File: config.mk
export PLATFORM = ihp-sg13g2
export DESIGN_NAME = serial_subtractor
export DESIGN_NICKNAME = d
export VERILOG_FILES = /design/src/rtl/serial_subtractor.sv
export SDC_FILE = /design/constraint.sdc
export NUM_CORES = 1
export LEC_CHECK = 0
export BUFFER_PORTS_ARGS = -buffer_cell sg13g2_buf_2
export CAP_MARGIN = 20
export CORE_ASPECT_RATIO = 0.7
export CORE_MARGIN = 22
export CORE_UTILIZATION = 35
export CTS_CLUSTER_DIAMETER = 150
export DETAILED_ROUTE_END_ITERATION = 7
export GPL_ROUTABILITY_DRIVEN = 0
export GPL_TIMING_DRIVEN = 0
export PLACE_DENSITY = 0.55
export SLEW_MARGIN = 40
export SYNTH_ARGS = -nofsm -noshare
export SYNTH_HDL_FRONTEND = slang
export SYNTH_SLANG_ARGS = --single-unit
export TNS_END_PERCENT = 20
File: constraint.sdc
create_clock -name clk -period 1.1 [get_ports clk]
set_input_delay 0.22 -clock clk [delete_from_list [all_inputs] [get_ports clk]]
set_output_delay 0.22 -clock clk [all_outputs]
set_load 0.005 [all_outputs]
File: src/rtl/serial_subtractor.sv
// Bit-serial subtractor: {borrow_out, Y} = A - B - borrow_in, one full-subtractor
// step per clock, LSB first, with a start/busy/done handshake.
module serial_subtractor #(
  parameter int WIDTH = 8
) (
  input  logic             clk,
  input  logic             rst_n,
  input  logic             start,
  input  logic [WIDTH-1:0] A,
  input  logic [WIDTH-1:0] B,
  input  logic             borrow_in,
  output logic             busy,
  output logic             done,
  output logic [WIDTH-1:0] Y,
  output logic             borrow_out
);

  localparam int CW = $clog2(WIDTH + 1);

  typedef enum logic [1:0] {
    S_IDLE = 2'd0,
    S_BUSY = 2'd1,
    S_DONE = 2'd2
  } state_e;

  state_e           state_q, state_d;
  logic [WIDTH-1:0] a_sh_q, a_sh_d;
  logic [WIDTH-1:0] b_sh_q, b_sh_d;
  logic [WIDTH-1:0] d_sh_q, d_sh_d;
  logic             br_q, br_d;
  logic [CW-1:0]    cnt_q, cnt_d;
  logic [WIDTH-1:0] y_q, y_d;
  logic             borrow_out_q, borrow_out_d;
  logic             busy_q, busy_d;
  logic             done_q, done_d;

  logic [1:0]       step_s;
  logic             last_s;
  logic [WIDTH-1:0] d_shift_s;

  // Returns {borrow, difference} of a single full-subtractor step.
  function automatic logic [1:0] fs_step(input logic a, input logic b, input logic bin);
    fs_step = {(~a & b) | (~(a ^ b) & bin), a ^ b ^ bin};
  endfunction

  always_comb begin
    step_s              = fs_step(a_sh_q[0], b_sh_q[0], br_q);
    last_s              = (cnt_q == CW'(WIDTH - 1));
    d_shift_s           = d_sh_q >> 1'b1;
    d_shift_s[WIDTH-1]  = step_s[0];
  end

  always_ff @(posedge clk or negedge rst_n) begin
    if (!rst_n) begin
      state_q <= S_IDLE;
    end else begin
      state_q <= state_d;
    end
  end

  always_comb begin
    state_d = state_q;
    case (state_q)
      S_IDLE: begin
        if (start) begin
          state_d = S_BUSY;
        end else begin
          state_d = S_IDLE;
        end
      end
      S_BUSY: begin
        if (last_s) begin
          state_d = S_DONE;
        end else begin
          state_d = S_BUSY;
        end
      end
      S_DONE:  state_d = S_IDLE;
      default: state_d = S_IDLE;
    endcase
  end

  // Handshake flags are decoded from the next state so they leave flops directly.
  always_comb begin
    busy_d = (state_d == S_BUSY);
    done_d = (state_d == S_DONE);
  end

  always_comb begin
    a_sh_d       = a_sh_q;
    b_sh_d       = b_sh_q;
    d_sh_d       = d_sh_q;
    br_d         = br_q;
    cnt_d        = cnt_q;
    y_d          = y_q;
    borrow_out_d = borrow_out_q;
    case (state_q)
      S_IDLE: begin
        if (start) begin
          a_sh_d = A;
          b_sh_d = B;
          br_d   = borrow_in;
          cnt_d  = {CW{1'b0}};
          d_sh_d = {WIDTH{1'b0}};
        end else begin
          cnt_d  = cnt_q;
        end
      end
      S_BUSY: begin
        a_sh_d = a_sh_q >> 1'b1;
        b_sh_d = b_sh_q >> 1'b1;
        d_sh_d = d_shift_s;
        br_d   = step_s[1];
        cnt_d  = cnt_q + CW'(1'b1);
        // Results are published only once the final bit is in, never partially.
        if (last_s) begin
          y_d          = d_shift_s;
          borrow_out_d = step_s[1];
        end else begin
          y_d          = y_q;
        end
      end
      S_DONE:  cnt_d = cnt_q;
      default: cnt_d = cnt_q;
    endcase
  end

  always_ff @(posedge clk or negedge rst_n) begin
    if (!rst_n) begin
      a_sh_q       <= {WIDTH{1'b0}};
      b_sh_q       <= {WIDTH{1'b0}};
      d_sh_q       <= {WIDTH{1'b0}};
      br_q         <= 1'b0;
      cnt_q        <= {CW{1'b0}};
      y_q          <= {WIDTH{1'b0}};
      borrow_out_q <= 1'b0;
      busy_q       <= 1'b0;
      done_q       <= 1'b0;
    end else begin
      a_sh_q       <= a_sh_d;
      b_sh_q       <= b_sh_d;
      d_sh_q       <= d_sh_d;
      br_q         <= br_d;
      cnt_q        <= cnt_d;
      y_q          <= y_d;
      borrow_out_q <= borrow_out_d;
      busy_q       <= busy_d;
      done_q       <= done_d;
    end
  end

  assign busy       = busy_q;
  assign done       = done_q;
  assign Y          = y_q;
  assign borrow_out = borrow_out_q;

endmodule

Word level (Yosys, flattened, before mapping)
Cells that the tools add are included.
- output and inout port bits: 11
- word-level logic and storage cells: 40
- register bits: 42
- bits of input ports: 20
- reduce and logical (&&, ||, !) cells: 4
- bitwise gates (word level): 7
- add/subtract/negate cells: 1
- muxes and demuxes: 13
- eq/ne operators: 5
- operators with widths (kind ; count):
    case mux 8 bit (2 select lines) ; 3
    2-to-1 mux 8 bit ; 3
    case mux 4 bit (2 select lines) ; 1
    adder 4 x 1 -> 4 bit (second input constant) ; 1
    == test 2 x 1 -> 1 bit (second input constant) ; 2
    == test 4 x 3 -> 1 bit (second input constant) ; 1
    2-to-1 mux 4 bit ; 1
    case mux 2 bit (2 select lines) ; 1
    AND reduction 2 bit ; 2
    bitwise AND 1 bit ; 2
    == test 2 bit (second input constant) ; 1
    logical NOT 2 bit ; 1
    2-to-1 mux 1 bit ; 2
    2-to-1 mux 2 bit ; 1
    != test 2 bit (second input constant) ; 1
    inverter 1 bit ; 2
    case mux 1 bit (2 select lines) ; 1
    nonzero test 2 bit ; 1
    XOR 1 bit ; 2
    bitwise OR 1 bit ; 1

Logic depth before layout (Yosys ltp)
- word-level depth: 5
- mapped depth: 6
- gate-level depth less buffers: 4

Worst setup path before layout
Ideal clock, no wire load.
- path type: flip-flop to flip-flop
- start point: register busy (netlist name)
- end point: register y_q[7], in the netlist Y[7]
- data arrival time: 0.770 ns
- clock period less this slack: 0.892 ns
- required time: 0.978 ns
- stages on the path, launching flop included: 6
- buffers on the path: 2
- setup slack: 0.208 ns
- setup time: 0.122 ns
- cell sequence: dfrbpq_1 -> buf_8 -> nand2_2 -> nor4_2 -> buf_8 -> mux2_1
- RTL lines (what ; RTL line ; RTL):
    end signal: assignment ; 135 ; y_q <= {WIDTH{1'b0}};
    end signal: assignment ; 145 ; y_q <= y_d;
    end: declaration ; 32 ; logic [WIDTH-1:0] y_q, y_d;

==> out/results.txt <==
Die Ht -> 122 um
starting density of the core -> 36.2%
reg-to-reg slack, setup -> 0.03 ns
WS Path Type -> flop to flop
Final Hold Vio Count -> 0
grt total ovfl -> 0
total CTS buffers -> 9
Slew headroom -> 90.1%
maximum VDD drop -> 0.0102 V
CTS tree -> done
top cells by area, synth -> dfrbpq_1 (63%), a22oi_1 (9.3%), mux2_1 (6.6%)
Worst path most repeated cell -> buf_8
Layout Cells excl Fill -> 211
Max H-tree Level -> 3
share of the synthesized area in the top cell type -> 62.7%
hold slack -> 0.171 ns
Leak -> 318 nW
antenna violations before repair -> 0
sequential area share after synthesis -> 62.7%
Max Freq -> 931 MHz
Die Area -> 19000 um^2
Ys Warns -> 1
Reg-to-Reg End -> Y[6]$_DFFE_PN0P_
cts hold-fix bufs -> 0
post-synth top area cell -> dfrbpq_1
Min-Delay Endpoint -> b_sh_q[7]$_DFFE_PN0P_
CP Cell Sequence -> buf_8, buf_8, nand2_2, nor4_2, buf_8, buf_8, mux2_1
vias in the first global route -> 1367
synthesized area per cell -> 20.3 um^2
area grow syn2layout -> 20.5%
Slew @ Worst Pin -> 0.247 ns
largest net degree at the start of global routing -> 9
worst-path maximum fanout -> 8
diode count -> 0
number of routed nets with antenna violations -> 0
Syn Inst Count -> 150
WL/cell -> 28.1 um
unique cell type count in the Yosys netlist -> 21
drt total wl -> 5.93 mm
CTS Root Cell -> buf_4
n_taps -> 0
Longest Clk Path Bufs -> 2
worst reg2reg path depth -> 7
nets -> 232
slowest stage delay, CP -> 0.20 ns
routed vias -> 1287
post-synthesis register bit count -> 39
crit path max-delay cell type -> dfrbpq_2
1st-iter DRT viols -> 48
power per cell area -> 1350 nW/um^2
crit path launch type -> flop
CTS sink count -> 39
crit end category -> flop
Tmin final -> 1.07 ns
max-slew violations -> 0
RSZ-0062 raised after global routing -> true
input/output buffers -> 30
post-DP HPWL -> 4.52 mm
status -> completed
final period utilization -> 97.6%
Vias/cell -> 6.10
Reg2Reg Launch Point -> busy$_DFF_PN0_
maxcap violations -> 0
gr usage total -> 4.52%
Hold Path Origin -> B[7]
Die Wd -> 156 um
Net Count, Synth -> 170
Setup WS pre-CTS -> -0.291 ns
DR pass1 iterations -> 4
GR Util Metal3 -> 6.89%
Metal4 Usage GRT -> 0%
global-route Metal2 utilization -> 11.9%
placed cell count -> 196
Layout Skew -> 0.00330 ns
share of cells above drive strength 1 -> 28.0%
critical path data arrival time -> 1.18 ns
grt peak-use layer -> Metal2
CORE AREA -> 8420 um^2
Worst EP required -> 1.21 ns
Area after DPL -> 3430 um^2
design area -> 3670 um^2
first-pass GRT wire length -> 9.03 mm
Worst-Skew Late Latency -> 0.23 ns
min-delay worst type -> input pin to flop
# setup viols final -> 0
max-fanout violation count -> 0
Worst Hold Depth -> 3
Cell Area, Synth -> 3050 um^2
clock-pin slew on the worst setup and hold paths -> 0.04 ns
Remaining DRCs -> 0
Synth Flop Type -> dfrbpq_1
PnR worst setup slack -> 0.0265 ns
FP Rows -> 20
I/O Pins -> 31
crit path from -> busy$_DFF_PN0_
==> cell families (layout without fill, tap and decap cells) <==
group	after synthesis	after routing	synth area share (%)
buf+inv	23	84	6.26
mux	11	11	6.55
flops	39	39	62.7
xor+xnor	3	3	1.43
simple gates	29	29	8.10
compound gates	45	45	14.9
==> placed cells by master, fill, tap and decap left out <==
cell type / instances
xnor2_1: 3
nor2_1: 3
mux2_1: 11
buf_2: 37
a22oi_1: 26
buf_4: 13
buf_8: 4
nand2_2: 1
nor3_1: 1
nand4_1: 1
nor2b_2: 1
nor2b_1: 2
dfrbpq_2: 2
nand3_1: 1
o21ai_1: 18
nand2_1: 17
dfrbpq_1: 37
nor4_2: 1
a21oi_1: 1
inv_1: 14
and2_1: 1
buf_1: 16
==> repair_timing <==
| action | 4_1_cts | 5_1_grt |
|---|---|---|
| pin swaps | 1 | 1 |
| endpoints found under the setup margin | 27 | 18 |
| gates resized for setup | 13 | 4 |
| setup buffers | 1 | 4 |
==> routing by layer <==
layer | part of all wire [%] | wire [um]
Metal4 | 1.4 | 82
Metal3 | 43 | 2560
Metal2 | 55 | 3290
Metal5 | 0 | 0
==> power breakdown <==
group / total [mW] / switching [mW] / internal (mW)
Sequential: 3.02 / 0.255 / 2.77
Clock: 0.608 / 0.306 / 0.302
Combinational: 1.33 / 0.632 / 0.694
==> per-stage QoR <==
stage	utilization [%]	setup TNS, ns	power, mW
floorplan	-	0	3.79
detailed placement	40.8	-4.26	4.28
global placement	39.4	0	4.17
global route	43.6	-0.203	5.23
CTS	43.0	0	4.95
finish	43.6	0	4.96
==> cell usage after synthesis, types with 2 or more instances <==
cell type and count:
buf_2 4, buf_8 2, nand2_1 17, buf_1 3, nor2b_1 2, a22oi_1 26, dfrbpq_1 39, xnor2_1 3
inv_1 13, mux2_1 11, o21ai_1 18, nor2_1 3
==> critical path, delay by kind of cell (launching register included) <==
family	cells	cell delay (ns)
buf+inv	4	0.35
simple gates	2	0.24
flops	1	0.20
mux	1	0.16
==> final cells by class <==
| class | instances | area [um^2] |
|---|---|---|
| plain buffers | 10 | 120 |
| clock buffers | 9 | 131 |
| clock inverters | 1 | 5.44 |
| fillers | 505 | 4750 |
| inverters | 13 | 70.8 |
| multi-input cells | 88 | 945 |
| flip-flops and latches | 39 | 1910 |
| repair buffers | 51 | 484 |
==> worst max path at each step <==
stage                       endpoint  slack (ns)
3_5_place_dp        Y[1]$_DFFE_PN0P_       -0.29
5_1_grt             Y[1]$_DFFE_PN0P_       -0.03
4_1_cts             Y[3]$_DFFE_PN0P_       0.009
6_report            Y[6]$_DFFE_PN0P_        0.03
2_1_floorplan       Y[7]$_DFFE_PN0P_        0.21
3_3_place_gp   b_sh_q[6]$_DFFE_PN0P_         0.1
==> state kept, by name (all words and copies together), names as in the netlist <==
| name | count |
|---|---|
| a_sh_q | 8 |
| borrow_out | 1 |
| d_sh_q | 7 |
| br_q | 1 |
| Y | 8 |
| b_sh_q | 8 |
| busy | 1 |
| done | 1 |
| cnt_q | 4 |
(Power assumes the default switching activity.)
